==> src/rtl/demux_stream_1_to_n_pkg.sv <==
// -----------------------------------------------------------------------------
// demux_stream_1_to_n_pkg
//
// Purpose : shared constants, types and helpers for the 1-to-N stream
//           demultiplexer (top, channel slot and bus interface).
//
// Contents:
//   CNN_DATA_WIDTH - default bits per data word
//   CNN_NUM_CH     - default number of output channels
//   route_mode_e   - routing mode encoding carried on the 'mode' input
//   ch_idx_w(n)    - width of a channel index able to address n channels
// -----------------------------------------------------------------------------
package demux_stream_1_to_n_pkg;

    localparam int CNN_DATA_WIDTH = 7;
    localparam int CNN_NUM_CH     = 29;

    // Addressed mode routes by the sel input; sequential mode routes by the
    // internal round-robin pointer.
    typedef enum logic {
        MODE_ADDR = 1'b0,
        MODE_SEQ  = 1'b1
    } route_mode_e;

    // Select width for n channels. Never returns 0 so that a select port
    // always has at least one bit, even for degenerate channel counts.
    function automatic int ch_idx_w(input int n);
        return (n <= 2) ? 1 : $clog2(n);
    endfunction

endpackage

==> src/rtl/demux_stream_1_to_n_if.sv <==
// -----------------------------------------------------------------------------
// demux_stream_1_to_n_if
//
// Purpose : bundles the upstream stream (in_valid/in_ready/din/sel) and the
//           per-channel downstream streams (out_valid/out_ready/dout) of the
//           demultiplexer.
//
// Handshake: every stream uses strict valid/ready semantics. A word moves
//           on a rising clock edge where valid and ready are both 1. The
//           producer must not make valid depend on ready; once valid is
//           raised the word and its attributes stay stable until it moves.
//
// Signals :
//   in_valid  - upstream word available
//   in_ready  - demultiplexer accepts the upstream word this cycle
//   din       - upstream data word (DATA_WIDTH)
//   sel       - target channel in addressed mode (SEL_WIDTH)
//   dout      - flat output bus, channel k at [k*DATA_WIDTH +: DATA_WIDTH]
//   out_valid - per-channel valid (NUM_CH)
//   out_ready - per-channel ready from the consumers (NUM_CH)
//
// Modports:
//   slave  - the demultiplexer itself
//   master - the environment: upstream producer plus downstream consumers
// -----------------------------------------------------------------------------
interface demux_stream_1_to_n_if
    import demux_stream_1_to_n_pkg::*;
#(
    parameter int DATA_WIDTH = CNN_DATA_WIDTH,
    parameter int NUM_CH     = CNN_NUM_CH,
    parameter int SEL_WIDTH  = ch_idx_w(NUM_CH)
);

    logic                         in_valid;
    logic                         in_ready;
    logic [DATA_WIDTH-1:0]        din;
    logic [SEL_WIDTH-1:0]         sel;
    logic [NUM_CH*DATA_WIDTH-1:0] dout;
    logic [NUM_CH-1:0]            out_valid;
    logic [NUM_CH-1:0]            out_ready;

    modport slave (
        input  in_valid,
        input  din,
        input  sel,
        input  out_ready,
        output in_ready,
        output dout,
        output out_valid
    );

    modport master (
        output in_valid,
        output din,
        output sel,
        output out_ready,
        input  in_ready,
        input  dout,
        input  out_valid
    );

endinterface

==> src/rtl/demux_stream_1_to_n_ch_slot.sv <==
// -----------------------------------------------------------------------------
// demux_ch_slot
//
// Purpose : one output channel of the demultiplexer: a single-entry register
//           holding a data word and its valid flag.
//
// Ports   :
//   clk, reset_n - clock and asynchronous active-low reset
//   i_load       - write i_din into the slot on this edge (sets valid)
//   i_din        - word to load
//   i_ready      - downstream consumer ready for this channel
//   o_valid      - slot holds a word
//   o_data       - held word (stable while o_valid=1 and i_ready=0)
//
// Load has priority over drain, so a word leaving and a new word arriving on
// the same edge keeps the slot full and sustains one word per cycle.
// -----------------------------------------------------------------------------
module demux_ch_slot
    import demux_stream_1_to_n_pkg::*;
#(
    parameter int DATA_WIDTH = CNN_DATA_WIDTH
) (
    input  logic                  clk,
    input  logic                  reset_n,
    input  logic                  i_load,
    input  logic [DATA_WIDTH-1:0] i_din,
    input  logic                  i_ready,
    output logic                  o_valid,
    output logic [DATA_WIDTH-1:0] o_data
);

    logic                  r_valid;
    logic [DATA_WIDTH-1:0] r_data;

    always_ff @(posedge clk or negedge reset_n) begin
        if (!reset_n) begin
            r_valid <= 1'b0;
            r_data  <= '0;
        end else begin
            if (i_load) begin
                r_valid <= 1'b1;
                r_data  <= i_din;
            end else if (r_valid && i_ready) begin
                // Word handed to the consumer; data is left in place since
                // it is don't-care while invalid.
                r_valid <= 1'b0;
            end
        end
    end

    assign o_valid = r_valid;
    assign o_data  = r_data;

endmodule

==> src/rtl/demux_stream_1_to_n.sv <==
// -----------------------------------------------------------------------------
// demux_stream_1_to_n
//
// Purpose : routes a single valid/ready input stream to one of NUM_CH output
//           streams. The target channel comes either from the sel input
//           (addressed mode) or from an internal pointer that advances on
//           every accepted word (sequential mode).
//
// Ports   :
//   clk        - clock, all state changes on the rising edge
//   reset_n    - asynchronous active-low reset
//   mode       - 0: route by sel, 1: route by ptr (takes effect immediately)
//   start      - synchronous pulse clearing ptr; blocks input that cycle
//   bus        - stream interface (slave side): in_valid/in_ready/din/sel
//                upstream, out_valid/out_ready/dout downstream
//   ptr        - current sequential pointer
//   round_done - one-cycle pulse in the cycle after ptr wraps to 0
//   sel_err    - one-cycle pulse in the cycle after an out-of-range sel word
//                was accepted (and dropped)
//
// Each channel is a one-entry slot (demux_ch_slot). The input is ready when
// the target slot is empty or is being drained this cycle, so a channel
// whose consumer is always ready sustains one word per cycle. A word
// addressed outside the channel range is swallowed so it cannot stall the
// upstream producer.
// -----------------------------------------------------------------------------
module demux_stream_1_to_n
    import demux_stream_1_to_n_pkg::*;
#(
    parameter int DATA_WIDTH = CNN_DATA_WIDTH,
    parameter int NUM_CH     = CNN_NUM_CH,
    parameter int SEL_WIDTH  = ch_idx_w(NUM_CH)
) (
    input  logic                  clk,
    input  logic                  reset_n,
    input  logic                  mode,
    input  logic                  start,
    demux_stream_1_to_n_if.slave  bus,
    output logic [SEL_WIDTH-1:0]  ptr,
    output logic                  round_done,
    output logic                  sel_err
);

    // Channel count widened by one bit so the range check also works when
    // NUM_CH is a power of two (e.g. 64 channels with a 6-bit select).
    localparam logic [SEL_WIDTH:0]   LP_NUM_CH  = (SEL_WIDTH+1)'(NUM_CH);
    localparam logic [SEL_WIDTH-1:0] LP_LAST_CH = SEL_WIDTH'(NUM_CH - 1);

    logic [SEL_WIDTH-1:0]         r_ptr;
    logic                         r_round_done;
    logic                         r_sel_err;

    logic [SEL_WIDTH-1:0]         w_tgt;
    logic                         w_tgt_legal;
    logic                         w_in_ready;
    logic                         w_accept;
    logic                         w_seq_mode;
    logic                         w_wrap;
    logic [NUM_CH-1:0]            w_load;
    logic [NUM_CH-1:0]            w_out_valid;
    logic [NUM_CH*DATA_WIDTH-1:0] w_dout;

    // -------------------------------------------------------------------------
    // Target selection and input acceptance
    // -------------------------------------------------------------------------
    always_comb begin
        w_seq_mode  = (mode == MODE_SEQ);
        w_tgt       = w_seq_mode ? r_ptr : bus.sel;
        w_tgt_legal = ({1'b0, w_tgt} < LP_NUM_CH);

        w_in_ready = 1'b0;
        if (!reset_n || start) begin
            // Held off during reset and on the pointer-clear cycle so that
            // no word can be routed by a pointer that is about to change.
            w_in_ready = 1'b0;
        end else if (!w_tgt_legal) begin
            w_in_ready = 1'b1;
        end else begin
            w_in_ready = !w_out_valid[w_tgt] || bus.out_ready[w_tgt];
        end

        w_accept = bus.in_valid && w_in_ready;
        w_wrap   = w_accept && w_seq_mode && (r_ptr == LP_LAST_CH);
    end

    // -------------------------------------------------------------------------
    // Sequential pointer and status pulses
    // -------------------------------------------------------------------------
    always_ff @(posedge clk or negedge reset_n) begin
        if (!reset_n) begin
            r_ptr        <= '0;
            r_round_done <= 1'b0;
            r_sel_err    <= 1'b0;
        end else begin
            r_round_done <= w_wrap;
            r_sel_err    <= w_accept && !w_tgt_legal;
            if (start) begin
                r_ptr <= '0;
            end else if (w_accept && w_seq_mode) begin
                r_ptr <= w_wrap ? '0 : r_ptr + 1'b1;
            end
        end
    end

    // -------------------------------------------------------------------------
    // Channel slots
    // -------------------------------------------------------------------------
    genvar g;
    generate
        for (g = 0; g < NUM_CH; g++) begin : g_slot
            assign w_load[g] = w_accept && w_tgt_legal && (w_tgt == SEL_WIDTH'(g));

            demux_ch_slot #(
                .DATA_WIDTH (DATA_WIDTH)
            ) u_slot (
                .clk     (clk),
                .reset_n (reset_n),
                .i_load  (w_load[g]),
                .i_din   (bus.din),
                .i_ready (bus.out_ready[g]),
                .o_valid (w_out_valid[g]),
                .o_data  (w_dout[g*DATA_WIDTH +: DATA_WIDTH])
            );
        end
    endgenerate

    // -------------------------------------------------------------------------
    // Outputs
    // -------------------------------------------------------------------------
    assign bus.in_ready  = w_in_ready;
    assign bus.out_valid = w_out_valid;
    assign bus.dout      = w_dout;
    assign ptr           = r_ptr;
    assign round_done    = r_round_done;
    assign sel_err       = r_sel_err;

endmodule

==> src/flat_wrapper.sv <==
// flat-port wrapper written by rule: the top's interface ports become plain ports
module demux_stream_1_to_n_flat import demux_stream_1_to_n_pkg::*;
#(
    parameter int DATA_WIDTH = CNN_DATA_WIDTH,
    parameter int NUM_CH     = CNN_NUM_CH,
    parameter int SEL_WIDTH  = ch_idx_w(NUM_CH)
)
  (clk, reset_n, mode, start, ptr, round_done, sel_err, bus_in_valid, bus_din, bus_sel, bus_out_ready, bus_in_ready, bus_dout, bus_out_valid);
  demux_stream_1_to_n_if #(.DATA_WIDTH(DATA_WIDTH), .NUM_CH(NUM_CH), .SEL_WIDTH(SEL_WIDTH)) bus_i ();
  input  logic clk;
  input  logic reset_n;
  input  logic mode;
  input  logic start;
  output logic [SEL_WIDTH-1:0] ptr;
  output logic round_done;
  output logic sel_err;
  input wire logic [$bits(bus_i.in_valid)-1:0] bus_in_valid;
  input wire logic [$bits(bus_i.din)-1:0] bus_din;
  input wire logic [$bits(bus_i.sel)-1:0] bus_sel;
  input wire logic [$bits(bus_i.out_ready)-1:0] bus_out_ready;
  output wire logic [$bits(bus_i.in_ready)-1:0] bus_in_ready;
  output wire logic [$bits(bus_i.dout)-1:0] bus_dout;
  output wire logic [$bits(bus_i.out_valid)-1:0] bus_out_valid;
  assign bus_i.in_valid = bus_in_valid;
  assign bus_i.din = bus_din;
  assign bus_i.sel = bus_sel;
  assign bus_i.out_ready = bus_out_ready;
  assign bus_in_ready = bus_i.in_ready;
  assign bus_dout = bus_i.dout;
  assign bus_out_valid = bus_i.out_valid;
  demux_stream_1_to_n #(.DATA_WIDTH(DATA_WIDTH), .NUM_CH(NUM_CH), .SEL_WIDTH(SEL_WIDTH)) u_core (.clk(clk), .reset_n(reset_n), .mode(mode), .start(start), .bus(bus_i), .ptr(ptr), .round_done(round_done), .sel_err(sel_err));
endmodule
==> config.mk <==
export PLATFORM = ihp-sg13g2
export DESIGN_NAME = demux_stream_1_to_n_flat
export DESIGN_NICKNAME = d
export VERILOG_FILES = /design/src/rtl/demux_stream_1_to_n_pkg.sv /design/src/rtl/demux_stream_1_to_n_if.sv /design/src/rtl/demux_stream_1_to_n_ch_slot.sv /design/src/rtl/demux_stream_1_to_n.sv /design/src/flat_wrapper.sv
export SDC_FILE = /design/constraint.sdc
export NUM_CORES = 1
export LEC_CHECK = 0
export BUFFER_PORTS_ARGS = -buffer_cell sg13g2_buf_2
export CORE_MARGIN = 25
export CORE_UTILIZATION = 30
export CTS_BUF_LIST = sg13g2_buf_8
export CTS_CLUSTER_DIAMETER = 40
export DETAILED_ROUTE_END_ITERATION = 10
export GPL_ROUTABILITY_DRIVEN = 1
export RECOVER_POWER = 50
export SYNTH_ARGS = -nofsm -noshare
export SYNTH_HDL_FRONTEND = slang
export SYNTH_HIERARCHICAL = 1
export SYNTH_SLANG_ARGS = --single-unit
==> constraint.sdc <==
create_clock -name clk -period 2.5 [get_ports clk]
set_clock_uncertainty 0.05 [all_clocks]
set_input_delay 0.5 -clock clk [delete_from_list [all_inputs] [get_ports clk]]
set_output_delay 0.5 -clock clk [all_outputs]
set_load 0.02 [all_outputs]
==> results of run 1 <==
-- logic make-up after synthesis --
group,share of synthesized area (%)
buf+inv,8.74
compound gates,4.54
mux,21.2
simple gates,4.47
flops,61.0
-- metal layers --
layer	vias to the layer above	wire (um)	share of wire (%)
Metal1	3595	-	-
Metal2	3344	25900	50
Metal3	96	24800	48
Metal4	0	1270	2.4
Metal5	-	0	0
-- flip-flops by register name (all words and copies together), names as in the netlist --
register and count:
u_core/g_slot.u_slot/o_data 203, u_core/g_slot.u_slot/o_valid 29, u_core/ptr 5, u_core/round_done 1
u_core/sel_err 1
-- area by class of cell --
| type | count | share of cell area [%] |
|---|---|---|
| flip-flops and latches | 239 | 50.2 |
| clock buffers | 75 | 7.59 |
| inverters | 35 | 0.817 |
| clock inverters | 30 | 1.19 |
| multi-input cells | 389 | 25.0 |
| repair buffers | 404 | 15.2 |
-- timing repair --
item,in CTS,in global routing
setup buffers,0,3
setup endpoints to repair,1,1
resized for setup,4,8
pin swaps,2,11
-- worst max path at each step --
stage	from	endpoint	slack, ns	cells past startpoint
final	bus_sel[0]	bus_in_ready	0.12	11
after global routing	u_core/ptr[0]	bus_in_ready	-0.002	9
after CTS	mode	bus_in_ready	0.0004	12
after detailed placement	mode	bus_in_ready	-0.16	12
after global placement	mode	bus_in_ready	-0.14	10
after floorplan	mode	bus_in_ready	0.20	10
-- Yosys cell counts (all sizes together), types with 6 or more instances --
library cell  number
nor2b              7
a22oi             20
and2               7
mux2             214
nand2             10
dfrbpq           239
or4                7
nand2b             7
inv               35
nor3               7
nor2              36
o21ai              6
buf               42
a21o              41
-- per-stage QoR --
step	setup slack (ns)	util (%)	hold WS (ns)	setup TNS, ns
final	0.122	37.0	0.264	0
after global routing	-0.00198	37.0	0.270	-0.00198
after CTS	0.000421	37.5	0.267	0
after detailed placement	-0.161	34.2	0.258	-0.164
after global placement	-0.139	34.2	0.257	-0.139
after floorplan	0.201	-	0.311	0
-- where the power goes --
group | internal, mW | total [mW] | switching [mW]
sequential | 5.49 | 5.58 | 0.0891
combinational | 0.267 | 0.687 | 0.419
clock | 2.29 | 3.59 | 1.30
total | 8.05 | 9.86 | 1.81
-- critical path, stage by stage --
cell,delay (ns)
buf_2,0.08
nor2b_1,0.12
a21o_1,0.17
buf_8,0.12
mux4_1,0.14
a22oi_1,0.10
nand3_1,0.11
and2_1,0.11
nor4_2,0.17
buf_2,0.13
buf_8,0.07
==> run metrics, run 1 <==
die height=303 um; # Taps=0; Area Overhead vs Synth=21.5%; Clock Pin Slew Worst Setup and Hold Paths=0.03 ns; hold buffer count at CTS=0; Worst R2R Setup Slack=around 0.37 ns; area leader, netlist=dfrbpq_1; Final #Nets=1,175; R2R Path End=u_core/g_slot[10].u_slot/o_data[6]; Metal3 usage=about an eighth; placed cell count=about 1,100; via density per instance=around 6.0; worst hold path endpoint=u_core/g_slot[12].u_slot/o_data[6]; worst setup path class=input pin to primary output; Leakage=around 2600 nW; status=complete, no violations; Starting Density=~30%; worst-skew pair later-pin latency=slightly above 0.3 ns; layout filler cell count=approximately 3,900; area occupied by multi-input gates=a little under 6000 um2; Required @ worst endpoint=between 1.5 and 2 ns; largest net degree at the start of global routing=9; antenna-violating nets left=0; # setup viols final=0; cell area power density=roughly 420 nW/um2; endpoints failing hold=0; I/O Buffers=about 290; fin crit period=approximately 2.4 ns; DP HPWL=between 40,000 and 50,000 um; Tot Pwr=around 9.9 mW; vias in the first global route=~7,600; synth unique cells=31; sequential element share of the synthesized area=slightly above 60%; Synth area leaders=dfrbpq_1 (61%), mux2_1 (20%), buf_16 (6.9%), a21o_1 (2.7%), nor2_1 (1.4%); Hold Path Class=register to register; initial antenna violation count=0; first-pass GRT wire length=a little over 70,000 um; vias=approximately 7,000; Hold Crit Depth=1; clk sinks=239; worst ir drop on vdd=around 0.004 V; crit-path max FO=6; share of cells above drive strength 1=between 15 and 20%; Avg Cell Area, Syn=27.2 um2; Worst slew margin=~80%; post-DR wirelength/cell=about 44 um; Post-Syn Area=19,200 um2; CORE AREA=around 63,000 um2; max-fanout violation count=0; Post-Syn Nets=between 700 and 800; Area after DPL=~22,000 um2; Die X=roughly 300 um; global placer's final weighted congestion=roughly 0.57; most used routing layer=Metal2; post-route clock period utilization=a little over nine tenths; H-Tree Depth=3; root buffer cell=buf_8; Main synth FF type=dfrbpq_1; Fmax=421 MHz; I/O Pins=roughly 290; Worst Max-Slew Pin Slew=just under 0.5 ns; Detailed Route WL=52,000 um; CP Launch Type=input pin; MaxCap Viol Count=0; R2R depth=10; Die Area=approximately 92,000 um2; commonest non-fill, non-tap cells in the layout=buf_1 (295), dfrbpq_1 (238), mux2_1 (212); Syn Inst Count=705; GR Layer Usage Metal4=less than 1%; Sequential Area=11,700 um2; commonest non-fill, non-tap cell in the layout=buf_1; CTS tree=done; Slew Limit Fails=0; final std cells w/o fill=~1,200; drt pass-1 iters=4; Cell Rows=66; Worst setup EP type=primary output; Arrival @ worst endpoint=1.83 ns; GR Util Metal2=roughly 17%; Syn. warnings=33; All-Layer GR Usage=around 7.3%; drt drc=0; clock buffer depth=3; clock buffer count from CTS=60; gr ovfl total=0; register bit total from synthesis=239; final instance area=23,300 um2; Ant. Diodes=0; HP Start=u_core/g_slot[12].u_slot/o_data[6]; Reg-to-Reg Start=u_core/ptr[0]; Synth top area share=about three fifths; Initial DRC Count=345
Note: power is estimated with default switching activity, not from simulation.
==> run 2, diff against run 1 <==
Settings changed: RECOVER_POWER 50 to 100.
==> run metrics, run 2 (synthesis gave the netlist of run 1 again) <==
status=complete, no violations; crit-path max FO=6 (unchanged); Metal2 WL=26,200 um (+0.93%); Slew Limit Fails=0 (unchanged); Arrival @ worst endpoint=1.88 ns (+0.05 ns); Worst R2R Setup Slack=0.25 ns (-0.12 ns); endpoints failing hold=0 (unchanged); highest metal used=Metal5; Worst Max-Slew Pin Slew=0.538 ns (+0.0507 ns); MaxCap Viol Count=0 (unchanged); routed length on Metal4=924 um (-27%); post-DR wirelength/cell=44.4 um (about the same); Cell Rows=66 (unchanged); via density per instance=6.07 (+1.2%); initial antenna violation count=0 (unchanged); R2R Path End=u_core/g_slot[8].u_slot/o_data[0]; CTS tree=done; Starting Density=30.5% (unchanged); Clock Pin Slew Worst Setup and Hold Paths=0.03 ns (about the same); share of cells above drive strength 1=13.9% (-4.4 points); HP Start=u_core/g_slot[12].u_slot/o_data[6]; layout filler cell count=3,931 (+0.95%); DP HPWL=42,200 um (unchanged); Sequential Area=11,700 um2 (unchanged); # setup viols final=0 (unchanged); Required @ worst endpoint=1.95 ns (about the same); Fmax=411 MHz (-2.3%); # Taps=0 (unchanged); clock buffer count from CTS=60 (unchanged); I/O Buffers=285 (unchanged); gr ovfl total=0 (unchanged); Area Overhead vs Synth=19.4%; final instance area=22,900 um2 (-1.7%); largest net degree at the start of global routing=9 (unchanged); clock buffer depth=3 (unchanged); Detailed Route WL=52,000 um (about the same); Ant. Diodes=0 (unchanged); Hold Path Class=register to register; worst setup path class=input pin to primary output; WL Metal3=24,900 um (+0.28%); commonest non-fill, non-tap cells in the layout=buf_1 (346), dfrbpq_1 (238), mux2_1 (212); root buffer cell=buf_8; max FFs per register=203 (unchanged); H-Tree Depth=3 (unchanged); Leakage=2640 nW (+0.27%); die height=303 um (unchanged); worst ir drop on vdd=0.00343 V (-15%); post-layout util=36.4% (-0.63 points); first-pass GRT wire length=71,800 um (unchanged); Area after DPL=21,600 um2 (unchanged); antenna-violating nets left=0 (unchanged); Worst slew margin=78.6% (-2.0 points); RSZ-0062 raised after global routing=no; Worst setup EP type=primary output; vias=7,118 (+1.2%); Hold Crit Depth=1 (unchanged); cell area power density=430 nW/um2 (+1.7%); Reg-to-Reg Start=u_core/ptr[0]; commonest non-fill, non-tap cell in the layout=buf_1; global placer's final weighted congestion=0.568 (unchanged); worst hold path endpoint=u_core/g_slot[12].u_slot/o_data[6]; Die X=303 um (unchanged); CP Launch Type=input pin; R2R depth=10 (unchanged); CORE AREA=63,000 um2 (unchanged); vias in the first global route=7,588 (unchanged); Final #Nets=1,175 (unchanged); All-Layer GR Usage=7.32% (unchanged); drt drc=0 (unchanged); Critical Path Start=bus_sel[0]; worst-skew pair later-pin latency=0.32 ns (about the same); area occupied by multi-input gates=5820 um2 (about the same); Initial DRC Count=388 (+12%); fin crit period=2.43 ns (+0.0561 ns); Die Area=91,800 um2 (unchanged); post-route clock period utilization=97.4% (+2.2 points); clk sinks=239 (unchanged); I/O Pins=286 (unchanged); drt pass-1 iters=4 (unchanged); max-fanout violation count=0 (unchanged)
run 2: changes by cell type in the layout (fill, tap and decap cells not counted):
cell,before,now
buf_2,74,50
buf_4,10,0
nand2_2,1,0
buf_8,100,83
nand2_1,9,10
buf_1,295,346
run 2: worst max-delay path: stages:
cell and delay [ns]:
buf_2 0.08, nor2b_1 0.12, a21o_1 0.17, buf_8 0.12, mux4_1 0.13, a22oi_1 0.10, nand3_1 0.11, and2_1 0.11
nor4_2 0.22, buf_1 0.14, buf_8 0.08
run 2: final cells by class:
class                           instances  area share [%]
Timing Repair Buffer                  404            13.8
Inverter                               35           0.831
Sequential cell                       239            51.1
Clock buffer                           75            7.72
Multi-Input combinational cell        389            25.4
Clock inverter                         30            1.21
run 2: routing by layer:
metal / GRT usage (%) / vias to the layer above
Metal5: 0 / -
Metal4: 0.267 / 2
Metal3: 12.5 / 115
Metal2: 17.0 / 3403
Metal1: - / 3598
run 2: worst max path at each step:
| stage | end | depth (start not counted) |
|---|---|---|
| final | bus_in_ready | 11 |
| after global routing | bus_in_ready | 9 |
| after CTS | bus_in_ready | 12 |
| after detailed placement | bus_in_ready | 12 |
| after global placement | bus_in_ready | 10 |
| after floorplan | bus_in_ready | 10 |
run 2: repair_timing:
action	in CTS	in global routing
setup buffers	0	3
pin swaps	2	11
resized for setup	4	8
setup endpoints to repair	1	1
hold buffers	0	0
run 2: power breakdown:
| part | switching (mW) | internal [mW] |
|---|---|---|
| logic | 0.418 | 0.265 |
| registers | 0.0884 | 5.49 |
| clock network | 1.30 | 2.29 |
run 2: metrics by stage:
stage	hold WS (ns)	setup WS, ns	TNS [ns]	std cells	power (mW)
after floorplan	0.311	0.201	0	705	5.94
after global placement	0.257	-0.139	-0.139	1064	6.36
after detailed placement	0.258	-0.161	-0.164	1064	6.37
after CTS	0.267	0.000421	0	1169	9.94
after global routing	0.270	0.00869	0	1172	10.1
final	0.264	0.0662	0	1172	9.86
==> run 3, diff against run 2 <==
Settings changed: CELL_PAD_IN_SITES_DETAIL_PLACEMENT from default to 1, CELL_PAD_IN_SITES_GLOBAL_PLACEMENT from default to 1, PLACE_DENSITY_LB_ADDON from default to 0.1.
==> run metrics, run 3 (synthesis gave the netlist of run 1 again) <==
vias=7,152 (+0.48%); Fmax=418 MHz (+1.7%); fin crit period=2.39 ns (-0.0409 ns); post-route clock period utilization=95.7% (-1.6 points); Arrival @ worst endpoint=1.84 ns (-0.04 ns); # setup viols final=0 (unchanged); Worst setup EP type=primary output; endpoints failing hold=0 (unchanged); Clock power frac=36.6% (+0.2 points); CORE AREA=63,000 um2 (unchanged); worst ir drop on vdd=0.00607 V (+77%); via density per instance=5.96 (-1.8%); Clock Pin Slew Worst Setup and Hold Paths=0.03 ns (about the same); clock buffer depth=3 (unchanged); initial antenna violation count=0 (unchanged); gr ovfl total=0 (unchanged); largest net degree at the start of global routing=9 (unchanged); drt drc=0 (unchanged); cell area power density=428 nW/um2 (-0.46%); die height=303 um (unchanged); commonest non-fill, non-tap cells in the layout=buf_1 (367), dfrbpq_1 (238), mux2_1 (212); Metal2 WL=26,900 um (+2.6%); clock buffer count from CTS=62 (+3.3%); post-DR wirelength/cell=44.5 um (+0.34%); max FFs per register=203 (unchanged); vias in the first global route=8,041 (+6.0%); Worst slew margin=74.3% (-4.3 points); sequential power share=56.5% (about the same); I/O Buffers=285 (unchanged); Initial DRC Count=317 (-18%); first-pass GRT wire length=74,300 um (+3.4%); I/O Pins=286 (unchanged); Die X=303 um (unchanged); Required @ worst endpoint=1.95 ns (about the same); Area Overhead vs Synth=20.4%; # Taps=0 (unchanged); crit-path max FO=6 (unchanged); Slew Limit Fails=0 (unchanged); Starting Density=30.5% (unchanged); commonest non-fill, non-tap cell in the layout=buf_1; Ant. Diodes=0 (unchanged); Hold Path Class=register to register; All-Layer GR Usage=7.48% (+0.15 points); Gate power share=6.9% (about the same); worst setup path class=input pin to primary output; share of cells above drive strength 1=14.1% (+0.19 points); Cell Rows=66 (unchanged); sw power=1.84 mW (+1.6%); drt pass-1 iters=4 (unchanged); worst-skew pair later-pin latency=0.31 ns (about the same); CP Launch Type=input pin; max-fanout violation count=0 (unchanged); Detailed Route WL=53,400 um (+2.6%); internal power=8.05 mW (about the same); routed length on Metal4=649 um (-30%); TNS Setup=0 ns (unchanged); Worst Max-Slew Pin Slew=0.646 ns (+0.108 ns); Die Area=91,800 um2 (unchanged); RSZ-0062 raised after global routing=no; WL Metal3=25,900 um (+4.0%); H-Tree Depth=3 (unchanged); MaxCap Viol Count=0 (unchanged); switching share of power=18.6% (+0.23 points); antenna-violating nets left=0 (unchanged); Leakage=2540 nW (-3.7%); global placer's final weighted congestion=0.543 (-4.5%); clk sinks=239 (unchanged); hold slack=0.262 ns (-0.00127 ns); status=complete, no violations; Final #Nets=1,202 (+2.3%); DP HPWL=43,000 um (+1.8%); CTS tree=done; root buffer cell=buf_8
[run 3: changes by cell type in the layout (fill, tap and decap cells not counted), moves of 2 or more]
cell / previous run / this run
buf_8: 83 / 81
inv_4: 11 / 14
buf_4: 0 / 4
buf_2: 50 / 52
buf_1: 346 / 367
inv_8: 3 / 1
[run 3: metal layers]
metal / vias up / GRT usage, % / share of wire, %
Metal1: 3649 / - / -
Metal2: 3450 / 17.0 / 50
Metal3: 53 / 13.0 / 48
Metal4: 0 / 0.211 / 1.2
Metal5: - / 0 / 0
[run 3: area by class of cell]
cell class                      instances  area, um2
Fill cell                            4228      39900
Clock buffer                           75       1770
Inverter                               35        191
Multi-Input combinational cell        389       5820
Sequential cell                       239      11700
Clock inverter                         32        281
Timing Repair Buffer                  429       3330
[run 3: timing repair]
| action | CTS | global route |
|---|---|---|
| pin swaps | 2 | 4 |
| hold buffers | 0 | 0 |
| setup buffers | 0 | 7 |
| gates resized for setup | 2 | 10 |
| hold endpoints to repair | 0 | 0 |
| endpoints found under the setup margin | 1 | 1 |
[run 3: through the flow]
step | util (%) | total power, mW | std cells | cell area, um2 | setup slack (ns)
floorplan | - | 5.94 | 705 | 19200 | 0.201
finish | 36.7 | 9.89 | 1199 | 23100 | 0.107
CTS | 38.0 | 10.0 | 1192 | 23900 | 0.00298
global placement | 34.7 | 6.39 | 1085 | 21900 | -0.0426
detailed placement | 34.7 | 6.39 | 1085 | 21900 | -0.0485
global route | 36.7 | 10.2 | 1199 | 23100 | 0.00650
[run 3: final timing paths]
check                           cells after the start  slack [ns]                                  to                          startpoint
worst max-delay path                               12        0.11                        bus_in_ready                          bus_sel[1]
worst min-delay path                                1        0.26  u_core/g_slot[14].u_slot/o_data[3]  u_core/g_slot[14].u_slot/o_data[3]
worst max register to register                     11        0.25  u_core/g_slot[11].u_slot/o_data[2]                       u_core/ptr[0]
worst min register to register                      1        0.26  u_core/g_slot[14].u_slot/o_data[3]  u_core/g_slot[14].u_slot/o_data[3]
max in group asynchronous                           6        0.66  u_core/g_slot[22].u_slot/o_data[4]                             reset_n
min in group asynchronous                           1        0.51   u_core/g_slot[1].u_slot/o_data[4]                             reset_n
[run 3: power by group through the flow]
stage | clock network [mW] | logic, mW | registers (mW)
4_1_cts | 3.66 | 0.756 | 5.59
6_report | 3.62 | 0.685 | 5.58
3_3_place_gp | 0 | 0.749 | 5.64
5_1_grt | 3.85 | 0.758 | 5.60
3_5_place_dp | 0 | 0.759 | 5.63
2_1_floorplan | 0 | 0.199 | 5.74
[run 3: worst max-delay path, cell delays in order]
cell     delay, ns
buf_2         0.07
buf_2         0.10
nor2b_1       0.08
mux2_2        0.19
buf_1         0.10
a22oi_1       0.10
a21o_1        0.14
nand3_1       0.10
and2_2        0.12
nor4_1        0.13
buf_2         0.14
buf_8         0.09
